[src/rtl/seq_mult_pkg.sv]
// Shared types and constants for the shift-add multiplier (seq_mult_ctrl and seq_mult_dp).
// Signed operation is enabled by defining SEQ_MULT_SIGNED_EN.
package seq_mult_pkg;

  typedef enum logic [2:0] {
    IDLE  = 3'd0,
    INIT  = 3'd1,
    ADD   = 3'd2,
    SHIFT = 3'd3,
    DONE  = 3'd4
  } state_t;

  localparam int DEFAULT_WIDTH = 8;

  function automatic int cnt_width(input int w);
    return (w < 2) ? 1 : $clog2(w);
  endfunction

  // Start-accept to valid distance in cycles.
  function automatic int latency(input int w);
    return 2 * w + 2;
  endfunction

  localparam int LATENCY = latency(DEFAULT_WIDTH);

endpackage

[src/rtl/seq_mult_dp.sv]
// Accumulator datapath: multiplicand register, {carry, acc_hi, acc_lo} and the add/shift step.
// SEQ_MULT_SIGNED_EN adds two's-complement operation (sign-extended add, final-step subtract).
module seq_mult_dp
  import seq_mult_pkg::*;
#(
  parameter int WIDTH = DEFAULT_WIDTH
) (
  input  logic               clk,
  input  logic               i_rst,
  input  logic               i_load,
  input  logic               i_init,
  input  logic               i_add,
  input  logic               i_shift,
`ifdef SEQ_MULT_SIGNED_EN
  input  logic               i_last,
  input  logic               i_signed,
`endif
  input  logic [WIDTH-1:0]   i_a,
  input  logic [WIDTH-1:0]   i_b,
  output logic [2*WIDTH-1:0] o_shiftNext
);

  logic [WIDTH-1:0] r_mcand;
  logic [WIDTH-1:0] r_accHi;
  logic [WIDTH-1:0] r_accLo;
  logic             r_carry;
`ifdef SEQ_MULT_SIGNED_EN
  logic             r_signed;
`endif

  logic [WIDTH:0]   w_hiExt;
  logic [WIDTH:0]   w_mExt;
  logic [WIDTH:0]   w_sum;

  // The sum keeps its top bit in carry, which also supplies the sign for the arithmetic shift.
  always_comb begin
    w_hiExt = {1'b0, r_accHi};
    w_mExt  = {1'b0, r_mcand};
`ifdef SEQ_MULT_SIGNED_EN
    if (r_signed) begin
      w_hiExt = {r_accHi[WIDTH-1], r_accHi};
      w_mExt  = {r_mcand[WIDTH-1], r_mcand};
    end
`endif
    w_sum = w_hiExt;
    if (r_accLo[0]) begin
`ifdef SEQ_MULT_SIGNED_EN
      if (r_signed && i_last) w_sum = w_hiExt - w_mExt;
      else                    w_sum = w_hiExt + w_mExt;
`else
      w_sum = w_hiExt + w_mExt;
`endif
    end
  end

  assign o_shiftNext = {r_carry, r_accHi, r_accLo[WIDTH-1:1]};

  always_ff @(posedge clk) begin
    if (i_rst) begin
      r_mcand  <= '0;
      r_accHi  <= '0;
      r_accLo  <= '0;
      r_carry  <= 1'b0;
`ifdef SEQ_MULT_SIGNED_EN
      r_signed <= 1'b0;
`endif
    end else if (i_load) begin
      r_mcand  <= i_a;
      r_accLo  <= i_b;
`ifdef SEQ_MULT_SIGNED_EN
      r_signed <= i_signed;
`endif
    end else if (i_init) begin
      r_accHi <= '0;
      r_carry <= 1'b0;
    end else if (i_add) begin
      {r_carry, r_accHi} <= w_sum;
    end else if (i_shift) begin
      {r_accHi, r_accLo} <= o_shiftNext;
      r_carry            <= 1'b0;
    end
  end

endmodule

[src/rtl/seq_mult_ctrl.sv]
// Multi-cycle shift-add multiplier: control FSM, iteration counter and held product register.
// Define SEQ_MULT_SIGNED_EN to add the signed_op input for two's-complement operands.
module seq_mult_ctrl
  import seq_mult_pkg::*;
#(
  parameter  int WIDTH = DEFAULT_WIDTH,
  localparam int CNT_W = cnt_width(WIDTH)
) (
  input  logic               clk,
  input  logic               rstFSM,
  input  logic               start,
  input  logic [WIDTH-1:0]   a,
  input  logic [WIDTH-1:0]   b,
`ifdef SEQ_MULT_SIGNED_EN
  input  logic               signed_op,
`endif
  output logic               busy,
  output logic               valid,
  output logic [2*WIDTH-1:0] product
);

  state_t             r_state;
  logic [CNT_W-1:0]   r_cnt;

  logic               w_load;
  logic               w_last;
  logic [2*WIDTH-1:0] w_shiftNext;

  assign w_load = (r_state == IDLE) && start;
  assign w_last = (r_cnt == CNT_W'(WIDTH - 1));

  seq_mult_dp #(.WIDTH(WIDTH)) u_dp (
    .clk         (clk),
    .i_rst       (rstFSM),
    .i_load      (w_load),
    .i_init      (r_state == INIT),
    .i_add       (r_state == ADD),
    .i_shift     (r_state == SHIFT),
`ifdef SEQ_MULT_SIGNED_EN
    .i_last      (w_last),
    .i_signed    (signed_op),
`endif
    .i_a         (a),
    .i_b         (b),
    .o_shiftNext (w_shiftNext)
  );

  // Product is captured from the final shift result so it is readable in the DONE cycle.
  always_ff @(posedge clk) begin
    if (rstFSM) begin
      r_state <= IDLE;
      r_cnt   <= '0;
      busy    <= 1'b0;
      valid   <= 1'b0;
      product <= '0;
    end else begin
      valid <= 1'b0;
      case (r_state)
        IDLE: begin
          if (start) begin
            r_state <= INIT;
            busy    <= 1'b1;
          end
        end
        INIT: begin
          r_cnt   <= '0;
          r_state <= ADD;
        end
        ADD: r_state <= SHIFT;
        SHIFT: begin
          if (w_last) begin
            r_state <= DONE;
            valid   <= 1'b1;
            product <= w_shiftNext;
          end else begin
            r_cnt   <= r_cnt + CNT_W'(1);
            r_state <= ADD;
          end
        end
        DONE: begin
          r_state <= IDLE;
          busy    <= 1'b0;
        end
        default: begin
          r_state <= IDLE;
          busy    <= 1'b0;
        end
      endcase
    end
  end

endmodule

[config.mk]
export PLATFORM = ihp-sg13g2
export DESIGN_NAME = seq_mult_ctrl
export DESIGN_NICKNAME = d
export VERILOG_FILES = /design/src/rtl/seq_mult_pkg.sv /design/src/rtl/seq_mult_dp.sv /design/src/rtl/seq_mult_ctrl.sv
export SDC_FILE = /design/constraint.sdc
export NUM_CORES = 1
export LEC_CHECK = 0
export ABC_AREA = 1
export BUFFER_PORTS_ARGS = -buffer_cell sg13g2_buf_2
export CAP_MARGIN = 25
export CORE_UTILIZATION = 45
export DETAILED_ROUTE_END_ITERATION = 7
export HOLD_SLACK_MARGIN = 0.1
export PLACE_DENSITY = 0.69
export SLEW_MARGIN = 5
export SYNTH_ARGS = -nofsm -noshare
export SYNTH_HDL_FRONTEND = slang
export SYNTH_HIERARCHICAL = 1
export SYNTH_SLANG_ARGS = --single-unit
[constraint.sdc]
create_clock -name clk -period 1.35 [get_ports clk]
set_input_delay 0.27 -clock clk [delete_from_list [all_inputs] [get_ports clk]]
set_output_delay 0.27 -clock clk [all_outputs]
set_load 0.02 [all_outputs]
[ihp-sg13g2_excerpts/config.mk]
# Excerpt of ihp-sg13g2/config.mk
# The design's config.mk overrides what is set with ?=.
export DONT_USE_CELLS += \
sg13g2_lgcp_1 \
sg13g2_sighold \
sg13g2_slgcp_1 \
sg13g2_dfrbp_2
export CORE_MARGIN ?= 17.5
export PLACE_DENSITY ?= 0.65
export MIN_ROUTING_LAYER    ?= Metal2
export MAX_ROUTING_LAYER    ?= Metal5
[ihp-sg13g2_excerpts/tech.lef]
# Excerpt of ihp-sg13g2/lef/sg13g2_tech.lef
LAYER Metal1
  TYPE ROUTING ;
  DIRECTION HORIZONTAL ;
  PITCH 0.42 ;
  WIDTH 0.16 ;
END Metal1
LAYER Metal2
  TYPE ROUTING ;
  DIRECTION VERTICAL ;
  PITCH 0.48 ;
  WIDTH 0.20 ;
END Metal2
LAYER Metal3
  TYPE ROUTING ;
  DIRECTION HORIZONTAL ;
  PITCH 0.42 ;
  WIDTH 0.20 ;
END Metal3
LAYER Metal4
  TYPE ROUTING ;
  DIRECTION VERTICAL ;
  PITCH 0.48 ;
  WIDTH 0.20 ;
END Metal4
LAYER Metal5
  TYPE ROUTING ;
  DIRECTION HORIZONTAL ;
  PITCH 0.42 ;
  WIDTH 0.20 ;
END Metal5
# Excerpt of ihp-sg13g2/lef/sg13g2_stdcell.lef
SITE CoreSite
  CLASS CORE ;
  SIZE 0.48 BY 3.78 ;
END CoreSite
[ihp-sg13g2_excerpts/setRC.tcl]
# Excerpt of ihp-sg13g2/setRC.tcl
# Resistance in kohm and capacitance in pF, per um of wire. Final timing uses extracted values instead.
set_layer_rc -layer Metal2 -resistance 2.53519E-03 -capacitance 1.69121E-04
set_layer_rc -layer Metal3 -resistance 1.54329E-03 -capacitance 1.82832E-04
set_layer_rc -layer Metal4 -resistance 6.31424E-04 -capacitance 1.66454E-04
set_layer_rc -layer Metal5 -resistance 6.84051E-04 -capacitance 8.57431E-05
set_wire_rc -signal -resistance 2.07259E-03 -capacitance 1.73072E-04
set_wire_rc -clock -resistance 2.48603E-03 -capacitance 1.44812E-04
[ihp-sg13g2_excerpts/cells.lib]
/* Parts of the Liberty data used for synthesis and timing (excerpt, values as in the source). It
   holds, for a selection of cell families, the type with the most total area after synthesis of the
   first run. Some cells of the worst setup path after synthesis of the first run are included.
   Delay tables are given for some arcs of that path. Other cells, attributes and tables are
   omitted. */
/* ihp-sg13g2/lib/sg13g2_stdcell_typ_1p20V_25C.lib */
library (sg13g2_stdcell_typ_1p20V_25C) {
  delay_model : table_lookup;
  capacitive_load_unit (1,pf);
  leakage_power_unit : "1pW";
  time_unit : "1ns";
  voltage_unit : "1V";
  input_threshold_pct_fall : 50;
  input_threshold_pct_rise : 50;
  nom_temperature : 25;
  nom_voltage : 1.2;
  output_threshold_pct_fall : 50;
  output_threshold_pct_rise : 50;
  slew_lower_threshold_pct_fall : 20;
  slew_lower_threshold_pct_rise : 20;
  slew_upper_threshold_pct_fall : 80;
  slew_upper_threshold_pct_rise : 80;
  operating_conditions (sg13g2_stdcell_typ_1p20V_25C) {
    process : 1;
    temperature : 25;
    voltage : 1.2;
  }
  lu_table_template (TIMING_DELAY_7x7ds1) {
    variable_1 : input_net_transition;
    variable_2 : total_output_net_capacitance;
  }
  cell (sg13g2_a21oi_1) {
    area : 9.072;
    cell_leakage_power : 114.477;
    pin (Y) {
      direction : "output";
      function : "!((A1*A2)+B1)";
    }
    pin (A1) {
      direction : "input";
      capacitance : 0.00301392;
    }
    pin (A2) {
      direction : "input";
      capacitance : 0.00304949;
    }
    pin (B1) {
      direction : "input";
      capacitance : 0.00287829;
    }
  }
  cell (sg13g2_dfrbpq_1) {
    area : 48.9888;
    cell_leakage_power : 510.516;
    pin (Q) {
      direction : "output";
      function : "IQ";
      timing () {
        related_pin : "CLK";
        timing_sense : non_unate;
        timing_type : rising_edge;
        cell_rise (TIMING_DELAY_7x7ds1) {
          index_1 ("0.0186, 0.0966, 0.174, 0.3294, 0.6408, 1.263, 2.5074");
          index_2 ("0.001, 0.0234, 0.039, 0.0648, 0.108, 0.18, 0.3");
          values ( \
            "0.156312, 0.221556, 0.264872, 0.336742, 0.456284, 0.655461, 0.98727", \
            "0.193883, 0.259702, 0.303134, 0.374646, 0.494267, 0.693571, 1.02603", \
            "0.219552, 0.28525, 0.328671, 0.400172, 0.519756, 0.718981, 1.05283", \
            "0.258003, 0.323679, 0.367198, 0.438686, 0.558207, 0.75734, 1.0894", \
            "0.313349, 0.378983, 0.422406, 0.494019, 0.613563, 0.812697, 1.14462", \
            "0.389671, 0.455303, 0.498808, 0.570266, 0.689911, 0.889149, 1.22102", \
            "0.492522, 0.55849, 0.601935, 0.673454, 0.793027, 0.992345, 1.32417" \
          );
        }
      }
    }
    pin (CLK) {
      direction : "input";
      capacitance : 0.00276968;
    }
    pin (D) {
      direction : "input";
      capacitance : 0.00141962;
    }
    pin (RESET_B) {
      direction : "input";
      capacitance : 0.00508666;
    }
    ff (IQ,IQN) {
      clear : "RESET_B'";
      clocked_on : "CLK";
      next_state : "D";
    }
  }
  cell (sg13g2_inv_1) {
    area : 5.4432;
    cell_leakage_power : 63.0032;
    pin (Y) {
      direction : "output";
      function : "!(A)";
    }
    pin (A) {
      direction : "input";
      capacitance : 0.00286745;
    }
  }
  cell (sg13g2_nor2_1) {
    area : 7.2576;
    cell_leakage_power : 82.9235;
    pin (Y) {
      direction : "output";
      function : "!(A+B)";
    }
    pin (A) {
      direction : "input";
      capacitance : 0.00304068;
    }
    pin (B) {
      direction : "input";
      capacitance : 0.00291906;
    }
  }
  cell (sg13g2_nor2_2) {
    area : 10.8864;
    pin (Y) {
      direction : "output";
      function : "!(A+B)";
      timing () {
        related_pin : "B";
        timing_sense : negative_unate;
        timing_type : combinational;
        cell_rise (TIMING_DELAY_7x7ds1) {
          index_1 ("0.0186, 0.0966, 0.174, 0.3294, 0.6408, 1.263, 2.5074");
          index_2 ("0.001, 0.0234, 0.039, 0.0648, 0.108, 0.18, 0.3");
          values ( \
            "0.0310609, 0.0993172, 0.144975, 0.219761, 0.344584, 0.552478, 0.899323", \
            "0.0515849, 0.133242, 0.179925, 0.255235, 0.380412, 0.588677, 0.935714", \
            "0.062146, 0.161613, 0.212425, 0.289809, 0.415365, 0.623506, 0.970105", \
            "0.0767924, 0.204997, 0.266687, 0.354271, 0.486423, 0.696637, 1.04305", \
            "0.0960221, 0.26652, 0.346924, 0.456857, 0.612191, 0.839146, 1.19266", \
            "0.121341, 0.34647, 0.454533, 0.599503, 0.797765, 1.07213, 1.46405", \
            "0.153764, 0.45101, 0.594452, 0.790402, 1.05603, 1.41106, 1.90204" \
          );
        }
      }
    }
    pin (A) {
      direction : "input";
      capacitance : 0.00580332;
    }
    pin (B) {
      direction : "input";
      capacitance : 0.00560432;
    }
  }
  cell (sg13g2_o21ai_1) {
    area : 9.072;
    cell_leakage_power : 126.64;
    pin (Y) {
      direction : "output";
      function : "!((A1+A2)*B1)";
    }
    pin (A1) {
      direction : "input";
      capacitance : 0.00337155;
    }
    pin (A2) {
      direction : "input";
      capacitance : 0.0033406;
    }
    pin (B1) {
      direction : "input";
      capacitance : 0.00320963;
    }
  }
}
== Word level (Yosys, flattened, before mapping) ==
Cells that the tools add are included.

* Flip-flop bits (word level): 49
* Input bits: 19
* Output and inout bits: 18
* Logic and storage cells: 55

* Add/sub/neg operators: 2
* Eq/ne operators: 9
* Muxes and demuxes: 19
* Bitwise logic cells: 3
* Reduce and logical (&&, ||, !) cells: 13

{| class="wikitable"
|+ Operators by type and width
! operator !! number
|-
| $mux W8 || 7
|-
| $pmux W3 S4 || 1
|-
| $add A8 B8 Y9 || 1
|-
| $mux W3 || 3
|-
| $mux W9 || 1
|-
| $reduce_and A2 Y1 || 4
|-
| $eq A3 B2 Y1 const B || 2
|-
| $pmux W3 S2 || 1
|-
| $reduce_and A3 Y1 || 2
|-
| $mux W1 || 5
|-
| $ne A2 B1 Y1 const B || 2
|-
| $ne A2 B2 Y1 const B || 2
|-
| $reduce_bool A2 Y1 || 2
|-
| $add A3 B1 Y3 const B || 1
|-
| $eq A3 B1 Y1 const B || 1
|-
| $eq A3 B3 Y1 const B || 1
|-
| $logic_not A3 Y1 || 1
|-
| $ne A3 B2 Y1 const B || 1
|-
| $not A1 Y1 || 3
|-
| $reduce_bool A3 Y1 || 1
|-
| $reduce_or A3 Y1 || 1
|-
| $pmux W1 S2 || 1
|-
| $reduce_or A2 Y1 || 1
|-
| $logic_and A1 B1 Y1 || 1
|}

== Logic depth before layout (Yosys ltp) ==
Gate-level depths: netlist of the first run.

* Depth in word-level cells: 5
* Depth in mapped cells: 16
* Mapped depth without buffers: 16

== Cells and area by module ==
The synthesis of the first run kept the hierarchy.

{| class="wikitable"
|+ Modules (own cells, without submodules)
! module !! times used !! cells an instance !! area each (um^2) !! sequential area each (um^2)
|-
| seq_mult_dp || 1 || 191 || 2679.8 || 1224.7
|-
| seq_mult_ctrl || 1 || 117 || 2019.4 || 1175.7
|}

== Worst setup path after synthesis of the first run ==
OpenSTA, ideal clock, no wires.

* Path kind: register to register
* Start point: register r_state[0]
* End point: register u_dp.r_accHi[2]
* Library setup time: 0.125 ns
* Arrival time: 1.168 ns
* Required time: 1.225 ns
* Path slack: 0.058 ns
* Cell stages (with the launch flop): 12
* Path buffers: 0
* Cell sequence: dfrbpq_1 -> inv_2 -> nor2_2 -> nand2_1 -> inv_1 -> nor2_2 -> a21oi_1 -> inv_1 -> nor2_2 -> inv_1 -> a21oi_1 -> a21oi_1

* Longest elaborated chain between the ends: 4
* Elaborated cells between the ends (all ways): 11
* Those cells by class: 4 x eq/ne; 2 x mux; 1 x bitwise; 4 x reduce/logical

{| class="wikitable"
|+ Ends and longest elaborated chain
! what !! line !! text
|-
| start: declaration || seq_mult_ctrl.sv:22 || <nowiki>state_t r_state;</nowiki>
|-
| start signal: assignment || seq_mult_ctrl.sv:51 || <nowiki>r_state <= IDLE;</nowiki>
|-
| start signal: assignment || seq_mult_ctrl.sv:61 || <nowiki>r_state <= INIT;</nowiki>
|-
| start signal: assignment || seq_mult_ctrl.sv:67 || <nowiki>r_state <= ADD;</nowiki>
|-
| branches (longest 4 deep; another with $eq A3 B2 Y1) || -- ||
|-
| end signal: assignment || seq_mult_dp.sv:77 || <nowiki>{r_carry, r_accHi} <= w_sum;</nowiki>
|-
| end signal: assignment || seq_mult_dp.sv:79 || <nowiki>{r_accHi, r_accLo} <= o_shiftNext;</nowiki>
|-
| end: declaration || seq_mult_dp.sv:24 || <nowiki>logic [WIDTH-1:0] r_accHi;</nowiki>
|}

Several ways; the timed one is not identified.
A chain may end at the register's enable or synchronous reset.

== Worst setup path after layout of the first run ==
* Start point: register r_state[0]
* End point: register u_dp.r_accHi[5]

Same word-level chain as after synthesis.

== Use of the excerpt's cells after synthesis of the first run ==
{| class="wikitable"
|+ Cells by type
! library cell !! number !! area of all instances (um^2)
|-
| dfrbpq_1 || 49 || 2400.5
|-
| o21ai_1 || 39 || 353.8
|-
| a21oi_1 || 38 || 344.7
|-
| nor2_1 || 36 || 261.3
|-
| inv_1 || 32 || 174.2
|-
| nor2_2 || 5 || 54.4
|-
| other types (17) || 109 || 1110.4
|-
| all cells || 308 || 4699.3
|}

== Cell delays on the worst setup path before layout of the first run ==
OpenSTA, ideal clock, no wires.

* Path kind: register to register
* Clock arrival at the launching flip-flop: 0.0000 ns

{| class="wikitable"
|+ Arc by arc
! library cell !! timing arc !! edge in and out !! slew at the input (ns) !! fanout !! output load (pF) !! arc delay (ns) !! arrival at the output (ns)
|-
| dfrbpq_1 || CLK->Q || rise->rise || 0.0000 || 4 || 0.0152 || 0.1887 || 0.1887
|-
| inv_2 || A->Y || rise->fall || 0.0718 || 1 || 0.0055 || 0.0360 || 0.2247
|-
| nor2_2 || B->Y || fall->rise || 0.0238 || 4 || 0.0146 || 0.0745 || 0.2992
|-
| nand2_1 || A->Y || rise->fall || 0.0798 || 4 || 0.0114 || 0.0984 || 0.3976
|-
| inv_1 || A->Y || fall->rise || 0.0838 || 4 || 0.0175 || 0.0982 || 0.4958
|-
| nor2_2 || A->Y || rise->fall || 0.0869 || 10 || 0.0302 || 0.0960 || 0.5918
|-
| a21oi_1 || A1->Y || fall->rise || 0.0886 || 2 || 0.0058 || 0.0998 || 0.6916
|-
| inv_1 || A->Y || rise->fall || 0.0816 || 2 || 0.0083 || 0.0597 || 0.7514
|-
| nor2_2 || B->Y || fall->rise || 0.0431 || 10 || 0.0341 || 0.1416 || 0.8930
|-
| inv_1 || A->Y || rise->fall || 0.1576 || 7 || 0.0196 || 0.1286 || 1.0215
|-
| a21oi_1 || B1->Y || fall->rise || 0.0928 || 1 || 0.0031 || 0.0834 || 1.1049
|-
| a21oi_1 || A2->Y || rise->fall || 0.0648 || 1 || 0.0014 || 0.0627 || 1.1676
|}

* Arrival time: 1.1676 ns
* Required time: 1.2251 ns
* Path slack: 0.0576 ns

==> results of run 1 <==
[path summary, 6_finish.rpt]
kind | from | end | depth (start not counted)
worst max register to register | r_state[0] | u_dp/r_accHi[5] | 11
worst min register to register | busy | busy | 2
worst max-delay path | r_state[0] | u_dp/r_accHi[5] | 11
worst min-delay path | a[3] | u_dp/r_mcand[3] | 3
[timing repair]
item                                    in CTS  in global routing
endpoints found under the setup margin       0                 21
resized for setup                            0                 12
setup buffers                                0                  9
hold buffers                                 0                  0
hold endpoints to repair                     0                  0
[tightest hold or removal path, delay by kind of cell]
kind | cells | cell delay, ns
buffers and inverters | 2 | 0.09
AO/OA/AOI/OAI | 1 | 0.05
[routing by layer]
| metal | up-vias | part of all wire (%) | wire (um) |
|---|---|---|---|
| Metal1 | 1208 | - | - |
| Metal2 | 907 | 52 | 4030 |
| Metal3 | 21 | 47 | 3620 |
| Metal4 | 0 | 1.2 | 91 |
| Metal5 | - | 0 | 0 |
[layout make-up]
class                           instances  share of cell area, %
Sequential cell                        49                   42.6
Multi-Input combinational cell        204                   34.2
Timing Repair Buffer                   70                   10.4
Tie cell                               49                   6.29
Inverter                               34                   3.47
Clock buffer                            9                   2.31
Clock inverter                          7                  0.674
[cell families (layout without fill, tap and decap cells)]
family / Yosys count / in the layout / synth area share, %
other: 2 / 49 / 0.309
and+or+nand+nor: 116 / 116 / 22.6
DFF: 49 / 49 / 51.1
buffers and inverters: 53 / 120 / 7.72
AOI/OAI and AO/OA: 79 / 79 / 15.4
muxes: 1 / 1 / 0.425
xor gates and xnor gates: 8 / 8 / 2.47
[power groups by stage]
stage	Combinational [W]	Sequential, W	Clock (W)
after floorplan	0.000264	0.00217	0
after global placement	0.000343	0.00218	0
after detailed placement	0.000355	0.00219	0
after CTS	0.000357	0.00216	0.000614
after global routing	0.000428	0.00217	0.000671
final	0.000378	0.00216	0.000593
[state kept, by name, indices dropped and copies added, names as in the netlist]
| signal | flops |
|---|---|
| product | 16 |
| u_dp/r_accLo | 8 |
| u_dp/r_accHi | 8 |
| u_dp/r_mcand | 8 |
| r_cnt | 3 |
| busy | 1 |
| valid | 1 |
| r_state | 3 |
| u_dp/r_carry | 1 |
[cell usage after synthesis]
master and n:
a21oi_1 38, a21oi_2 1, a22oi_1 1, and2_1 5, buf_1 17, buf_8 2
dfrbpq_1 49, inv_1 32, inv_2 1, inv_4 1, mux2_2 1, nand2_1 23
nand2_2 15, nand2b_1 2, nand3_1 8, nor2_1 36, nor2_2 5, nor2b_1 3
nor3_1 8, nor3_2 11, o21ai_1 39, tiehi 2, xor2_1 8
[metrics by stage]
| step | total power [W] | utilization (%) | cell area [um^2] |
|---|---|---|---|
| 6_report | 0.00313 | 56.5 | 5650 |
| 5_1_grt | 0.00327 | 56.5 | 5650 |
| 4_1_cts | 0.00313 | 55.5 | 5550 |
| 3_5_place_dp | 0.00254 | 53.8 | 5390 |
| 3_3_place_gp | 0.00253 | 53.8 | 5390 |
| 2_1_floorplan | 0.00243 | - | 5040 |
==> results.json, run 1 <==
{
  "outcome": "complete, no violations",
  "place.gp.congestion": 0.470,
  "cts_tree": "done",
  "gr-usage-metal4_pct": 0,
  "total_area_of_multi_input_combinational_cells_um2": 1930,
  "htreeDepth": 3,
  "avgSynthCellArea_um2": 15.3,
  "cts.path.max_buffers": 2,
  "cap_violations": 0,
  "slew_headroom_pct": 93.1,
  "antenna-diode-count": 0,
  "crit_arrival_ns": 1.36,
  "vias": 2136,
  "metal3_usage_pct": 9.83,
  "finalHoldWorstSlack_ns": 0.201,
  "timing_max_transition_violations_final": 0,
  "fin_skew_ns": 0.00502,
  "setup_ws_ns": 0.102,
  "critPathMostFrequentCell": "inv_1",
  "max-vdd-ir-drop_mv": 7.02,
  "final_common_cell": "tiehi",
  "number_of_buffers_added_by_the_clock_tree_synthesis_step": 9,
  "io_pins": 37,
  "tightest_slew_ns": 0.173,
  "worstSetupStartpointType": "flop",
  "criticalPathCategory": "reg -> reg",
  "netlist_area_um2": 4700,
  "detailed_place_hpwl_um": 6030,
  "max_clock_freq_mhz": 801,
  "r2r_slack_ns": 0.10,
  "pre_cts_ws_ns": 0.0550,
  "layout.cells.non_filler": 422,
  "clock_sinks": 49,
  "critical_path.n_buffers_inverters": 5,
  "final.setup.tns_ns": 0,
  "required_ns": 1.46,
  "synth_largest_type_area_fraction_pct": 51.1,
  "switchingPower_w": 0.000629,
  "drive_gt1_share_pct": 22.5,
  "drt_wl_total_um": 7740,
  "power_per_cell_area_nw_per_um2": 554,
  "nets": 436,
  "synth_top_area_cell": "dfrbpq_1",
  "post_synth_main_area_contributors": "dfrbpq_1 51%, o21ai_1 7.5%, a21oi_1 7.3%",
  "top_usage_layer": "Metal2",
  "cp_max_fo": 7,
  "seq_area_frac_synth_pct": 51.1,
  "initial_utilization_pct": 47.0,
  "first_iter_violations": 90,
  "antenna_violations_before_repair": 0,
  "clock_power_share_pct": 18.9,
  "area.sequential_um2": 2410,
  "cts.root.buffer_cell": "buf_4",
  "static-leakage-power_nw": 294,
  "holdCritPathClass": "in -> reg",
  "drt-vias-per-instance": 5.06,
  "worst_path_largest_cell_delay_ns": 0.22,
  "commonest_cells_after_routing_fill_and_taps_aside": "49 x tiehi, 44 x dfrbpq_1, 41 x buf_2",
  "critical_path.endpoint_type": "flop",
  "detail-route-antenna-nets": 0,
  "design.core.area_um2": 10000,
  "grt_pass1_wl_um": 12600,
  "die-height_um": 137,
  "synthDistinctLibCells": 23,
  "rows": 26,
  "drc_errors": 0,
  "setup_violations": 0,
  "synth_seq_cells": 49,
  "fillers": 575,
  "share_comb_of_total_power_pct": 12.1,
  "well_tap_count": 0,
  "floorplan_die_area_um2": 18800,
  "worst_skew_pair.late_latency_ns": 0.23,
  "post_drt_wl_per_cell_um": 18.3,
  "cell_int_power_w": 0.00250,
  "ys_warn_count": 4,
  "pin_count_of_the_biggest_net_entering_global_routing": 9,
  "post-route-period-util_pct": 92.5,
  "synthesis.instances": 308,
  "firstDrtPassIters": 4,
  "final_period_minus_worst_setup_slack_ns": 1.25,
  "max_fanout_violation_count": 0,
  "share_seq_of_total_power_pct": 69.0,
  "grt_overflow": 0,
  "p_sw_share_pct": 20.1,
  "rsz0062_at_grt": "false",
  "post_placement_cell_count": 397,
  "hold_viol": 0,
  "number_of_global_route_vias_before_repair": 2212,
  "groute.usage.overall_pct": 5.69,
  "die_w_um": 137,
  "global_route.usage.metal2_pct": 13.3,
  "critical_path.cell_chain": "inv_2, nor2_2, nand2_2, inv_1, inv_1, a21oi_1, inv_1, nor2_2, buf_4, o21ai_1, a21oi_1",
  "syn2layout_area_growth_pct": 20.3,
  "clk_pin_slew_ns": 0.05,
  "count_of_buffers_inserted_at_the_top_level_ports": 36,
  "slowest_stage": "dfrbpq_2",
  "path_delay_family": "buffers and inverters"
}
Note: power is estimated with default switching activity, not from simulation.
==> run 2, diff against run 1 <==
ABC_AREA = not set   (was 1)
PLACE_DENSITY = 0.68   (was 0.69)
==> results.json, run 2 <==
{
  "finalHoldWorstSlack_ns": 0.200,
  "critical_path.endpoint_type": "flop",
  "well_tap_count": 0,
  "drt-vias-per-instance": 5.31,
  "detail-route-antenna-nets": 0,
  "worstSetupStartpointType": "flop",
  "cts.path.max_buffers": 2,
  "final_period_minus_worst_setup_slack_ns": 1.27,
  "worst_skew_pair.late_latency_ns": 0.24,
  "worst_r2r_startpoint": "r_state[0]",
  "largest_reg_flops": 16,
  "commonest_cells_after_routing_fill_and_taps_aside": "49 x tiehi, 46 x nor2b_1, 45 x dfrbpq_1",
  "firstDrtPassIters": 4,
  "cp_max_fo": 5,
  "r2r_slack_ns": 0.08,
  "final_common_cell": "tiehi",
  "synth_largest_type_area_fraction_pct": 46.6,
  "pin_count_of_the_biggest_net_entering_global_routing": 9,
  "hold_viol": 0,
  "cts_tree": "done",
  "max_fanout_violation_count": 0,
  "outcome": "complete, no violations",
  "post-route-period-util_pct": 93.9,
  "initial_utilization_pct": 47.4,
  "holdCritPathClass": "in -> reg",
  "synth_most_common_cell": "dfrbpq_1",
  "post_drt_wl_per_cell_um": 19.3,
  "placed_area_um2": 5950,
  "drc_errors": 0,
  "nets": 462,
  "worst_r2r_path_depth": 8,
  "rows": 27,
  "synthDistinctLibCells": 31,
  "place.gp.congestion": 0.455,
  "max_clock_freq_mhz": 789,
  "cts.root.buffer_cell": "buf_4",
  "gr-usage-metal4_pct": 0.0692,
  "grt_pass1_wl_um": 14200,
  "path_delay_family": "simple AND/OR/NAND/NOR gates",
  "whs_endpoint": "u_dp/r_mcand[4]",
  "slew_headroom_pct": 91.2,
  "seq_area_frac_synth_pct": 46.6,
  "design_power_total_w": 0.00298,
  "top_usage_layer": "Metal2",
  "power_per_cell_area_nw_per_um2": 481,
  "design.core.area_um2": 10900,
  "worst_r2r_endpoint": "u_dp/r_accHi[6]",
  "antenna_violations_before_repair": 0,
  "finish.utilization_pct": 57.0,
  "htreeDepth": 3,
  "post_synth_main_area_contributors": "dfrbpq_1 47%, nor2b_1 8.1%, a21oi_1 6.7%",
  "critical_path.cell_chain": "nand3b_1, inv_1, nand2b_1, a21o_1, a21oi_1, nand3_1, mux2_1, o21ai_1",
  "ys_warn_count": 4,
  "global_route.usage.metal2_pct": 14.6,
  "hold_start": "a[4]",
  "required_ns": 1.45,
  "most_used_flip_flop_cell_after_synthesis": "dfrbpq_1",
  "timing_max_transition_violations_final": 0,
  "detailed_place_hpwl_um": 6610,
  "cts-hold-fix-buffers": 0,
  "number_of_global_route_vias_before_repair": 2461,
  "max-vdd-ir-drop_mv": 4.55,
  "critical_path.n_buffers_inverters": 1,
  "count_of_buffers_inserted_at_the_top_level_ports": 36,
  "setup_violations": 0,
  "cap_violations": 0,
  "slowest_stage": "dfrbpq_1",
  "crit_arrival_ns": 1.36,
  "clk_pin_slew_ns": 0.05,
  "drt_wl_total_um": 8650,
  "die_w_um": 142,
  "number_of_buffers_added_by_the_clock_tree_synthesis_step": 9,
  "groute.usage.overall_pct": 6.18,
  "io_pins": 37,
  "avgSynthCellArea_um2": 15.8,
  "synth_seq_cells": 49,
  "synth_top_area_cell": "dfrbpq_1",
  "vias": 2380,
  "max_flop_register": "product",
  "syn2layout_area_growth_pct": 20.2,
  "clock_sinks": 49,
  "netlist_area_um2": 5150,
  "floorplan_die_area_um2": 20200,
  "first_iter_violations": 132,
  "grt_overflow": 0,
  "tightest_slew_ns": 0.220,
  "final.setup.tns_ns": 0,
  "antenna-diode-count": 0,
  "metal3_usage_pct": 10.5,
  "whs_path_depth": 3,
  "criticalPathCategory": "reg -> reg",
  "synthesis.instances": 327,
  "fin_skew_ns": 0.00838,
  "yosys-top-cells-count": "49 x dfrbpq_1, 46 x nor2b_1, 38 x a21oi_1",
  "drive_gt1_share_pct": 17.6,
  "static-leakage-power_nw": 316,
  "die-height_um": 142,
  "worst_path_largest_cell_delay_ns": 0.24,
  "final_area_um2": 6190
}
## run 2: timing repair
item,4_1_cts,5_1_grt
gates resized for setup,0,7
endpoints found under the setup margin,0,18
setup buffers,0,6
## run 2: power by group
group          internal [W]  switching, W
clock              0.000262      0.000336
sequential          0.00202     0.0000414
combinational      0.000144      0.000170
## run 2: stage by stage
step | std cells | setup WS, ns
after detailed placement | 426 | 0.0484
after floorplan | 374 | 0.0327
after CTS | 442 | 0.0337
after global placement | 426 | 0.0780
final | 448 | 0.0824
after global routing | 448 | -0.0240
## run 2: worst reg2reg max path, delay by kind of cell (launching register included)
family	cells	stage delay, ns
AND/OR/NAND/NOR	3	0.36
AO/OA/AOI/OAI	3	0.33
flip-flops	1	0.24
multiplexers	1	0.13
buffers and inverters	1	0.08
## run 2: cell type report
class / count / area (um^2)
Inverter: 11 / 59.9
Fill cell: 622 / 4680
Clock inverter: 7 / 38.1
Clock buffer: 9 / 131
Timing Repair Buffer: 82 / 724
Multi-Input combinational cell: 241 / 2480
Tie cell: 49 / 356
Sequential cell: 49 / 2410
## run 2: kinds of logic (layout without fill, tap and decap cells)
logic type             after synthesis  after routing  synth area share [%]
other                                2             49                 0.282
XOR/XNOR                            11             11                  3.10
buffers and inverters               35            109                  5.60
multiplexers                        18             18                  6.65
AO/OA/AOI/OAI                       64             64                  12.7
AND/OR/NAND/NOR                    148            148                  25.1
flip-flops                          49             49                  46.6
## run 2: per-layer routing
metal | up-vias | wire length (um) | share of wire (%)
Metal1 | 1328 | - | -
Metal2 | 1015 | 4490 | 52
Metal3 | 37 | 4030 | 47
Metal4 | 0 | 132 | 1.5
Metal5 | - | 0 | 0
## run 2: worst max path at each step
| stage | startpoint | endpoint | slack, ns | cells past startpoint |
|---|---|---|---|---|
| global route | r_state[0] | u_dp/r_accHi[7] | -0.02 | 8 |
| global placement | start | u_dp/r_accLo[4] | 0.08 | 11 |
| CTS | u_dp/r_mcand[1] | u_dp/r_accHi[5] | 0.03 | 6 |
| finish | r_state[0] | u_dp/r_accHi[6] | 0.08 | 8 |
| floorplan | r_state[1] | u_dp/r_accHi[6] | 0.03 | 9 |
| detailed placement | u_dp/r_mcand[1] | u_dp/r_accHi[5] | 0.05 | 6 |
==> run 3, diff against run 2 <==
--- a/config.mk
+++ b/config.mk
@@ -9,2 +9,3 @@
 export CAP_MARGIN = 25
+export CORE_MARGIN = 20
 export CORE_UTILIZATION = 45
==> constraint.sdc (replaced) <==
create_clock -name clk -period 1.35 [get_ports clk]
set_input_delay 0.0675 -clock clk [delete_from_list [all_inputs] [get_ports clk]]
set_output_delay 0.0675 -clock clk [all_outputs]
set_load 0.02 [all_outputs]
==> results.json, run 3 (synthesis results as in run 2) <==
{
  "cts.root.buffer_cell": "buf_4",
  "pin_count_of_the_biggest_net_entering_global_routing": 9,
  "layout.cells.non_filler": 455,
  "vias": 2428,
  "cp_max_fo": 8,
  "post_drt_wl_per_cell_um": 19.3,
  "worstSetupStartpointType": "flop",
  "grt_overflow": 0,
  "detail-route-antenna-nets": 0,
  "cts_tree": "done",
  "io_pins": 37,
  "timing_max_transition_violations_final": 0,
  "cts.path.max_buffers": 2,
  "antenna_violations_before_repair": 0,
  "place.gp.congestion": 0.474,
  "htreeDepth": 3,
  "power_per_cell_area_nw_per_um2": 469,
  "worst_skew_pair.late_latency_ns": 0.23,
  "final_common_cell": "tiehi",
  "max-vdd-ir-drop_mv": 5.81,
  "critical_path.endpoint_type": "flop",
  "worst_path_largest_cell_delay_ns": 0.23,
  "required_ns": 1.45,
  "syn2layout_area_growth_pct": 23.2,
  "detailed_place_hpwl_um": 6710,
  "fillers": 608,
  "criticalPathCategory": "reg -> reg",
  "number_of_global_route_vias_before_repair": 2506,
  "rows": 27,
  "well_tap_count": 0,
  "clock_sinks": 49,
  "grt_pass1_wl_um": 14100,
  "max_fanout_violation_count": 0,
  "slowest_stage": "dfrbpq_2",
  "placed_area_um2": 5820,
  "final_period_minus_worst_setup_slack_ns": 1.25,
  "fin_skew_ns": 0.00497,
  "slew_headroom_pct": 90.1,
  "drc_errors": 0,
  "commonest_cells_after_routing_fill_and_taps_aside": "49 x tiehi, 46 x nor2b_1, 44 x dfrbpq_1",
  "nets": 469,
  "antenna-diode-count": 0,
  "number_of_buffers_added_by_the_clock_tree_synthesis_step": 9,
  "hold_viol": 0,
  "die-height_um": 147,
  "post_placement_cell_count": 414,
  "cap_violations": 0,
  "largest_reg_flops": 16,
  "drt-vias-per-instance": 5.34,
  "tightest_slew_ns": 0.249,
  "setup_violations": 0,
  "drt_wl_total_um": 8770,
  "initial_utilization_pct": 47.4,
  "post-route-period-util_pct": 92.6,
  "critical_path.cell_chain": "inv_1, nor3_2, buf_2, nand2_1, or2_1, or4_1, o21ai_1",
  "design.core.area_um2": 10900,
  "max_clock_freq_mhz": 800,
  "crit_arrival_ns": 1.35,
  "outcome": "complete, no violations",
  "count_of_buffers_inserted_at_the_top_level_ports": 36,
  "static-leakage-power_nw": 311,
  "die_w_um": 147,
  "clk_pin_slew_ns": 0.05,
  "floorplan_die_area_um2": 21600,
  "holdCritPathClass": "in -> reg",
  "drive_gt1_share_pct": 17.1,
  "groute.usage.overall_pct": 5.67,
  "first_iter_violations": 139,
  "final_area_um2": 6350,
  "firstDrtPassIters": 4,
  "max_flop_register": "product"
}
## run 3: changes by cell type in the layout (fill, tap and decap cells not counted), sizes merged
| cell | change |
|---|---|
| buf | -9 |
| dlygate4sd3 | +16 |
## run 3: worst paths after layout
path	start	depth (start not counted)	slack (ns)	end
worst max register to register	r_state[1]	7	0.10	u_dp/r_carry
worst min-delay path	b[2]	5	0.12	u_dp/r_accLo[2]
worst min register to register	busy	2	0.29	busy
worst max-delay path	r_state[1]	7	0.10	u_dp/r_carry
## run 3: repair_timing
action / 4_1_cts / 5_1_grt
pin swaps: 1 / 6
endpoints found under the hold margin: 17 / 0
gates resized for setup: 2 / 8
hold buffers: 16 / 0
setup endpoints to repair: 3 / 13
setup buffers: 1 / 8
## run 3: final cells by class
cell class,instances,area [um^2],area share (%)
Multi-Input combinational cell,241,2480,39.1
Sequential cell,49,2410,38.0
Timing Repair Buffer,89,875,13.8
Tie cell,49,356,5.60
Clock buffer,9,131,2.06
Inverter,11,59.9,0.943
Clock inverter,7,38.1,0.600
## run 3: per-stage QoR
step | setup TNS [ns] | total power, W | setup slack (ns) | util, % | hold WS (ns)
6_report | 0 | 0.00298 | 0.100 | 58.4 | 0.115
5_1_grt | -0.00542 | 0.00309 | -0.00542 | 58.4 | 0.109
4_1_cts | 0 | 0.00299 | 0.000405 | 57.6 | 0.100
3_5_place_dp | -0.0111 | 0.00237 | -0.00572 | 53.5 | 0.245
3_3_place_gp | 0 | 0.00236 | 0.0617 | 53.5 | 0.242
2_1_floorplan | 0 | 0.00229 | 0.0327 | - | 0.173
## run 3: worst max-delay path: cells and delay by family, from the launching register on
kind                   cells  cell delay, ns
buffers and inverters      2            0.18
AND/OR/NAND/NOR            4            0.60
flip-flops                 1            0.23
AO/OA/AOI/OAI              1            0.11
## run 3: layer usage
layer,share of wire (%),wire [um],track usage (%),vias to the layer above
Metal3,47,4090,9.63,37
Metal1,-,-,-,1344
Metal2,51,4460,13.5,1045
Metal5,0.46,40,0,-
Metal4,2.1,187,0,2
## run 3: report_power, final
| group | internal, W | switching (W) |
|---|---|---|
| clock | 0.000261 | 0.000328 |
| combinational | 0.000152 | 0.000171 |
| sequential | 0.00202 | 0.0000421 |
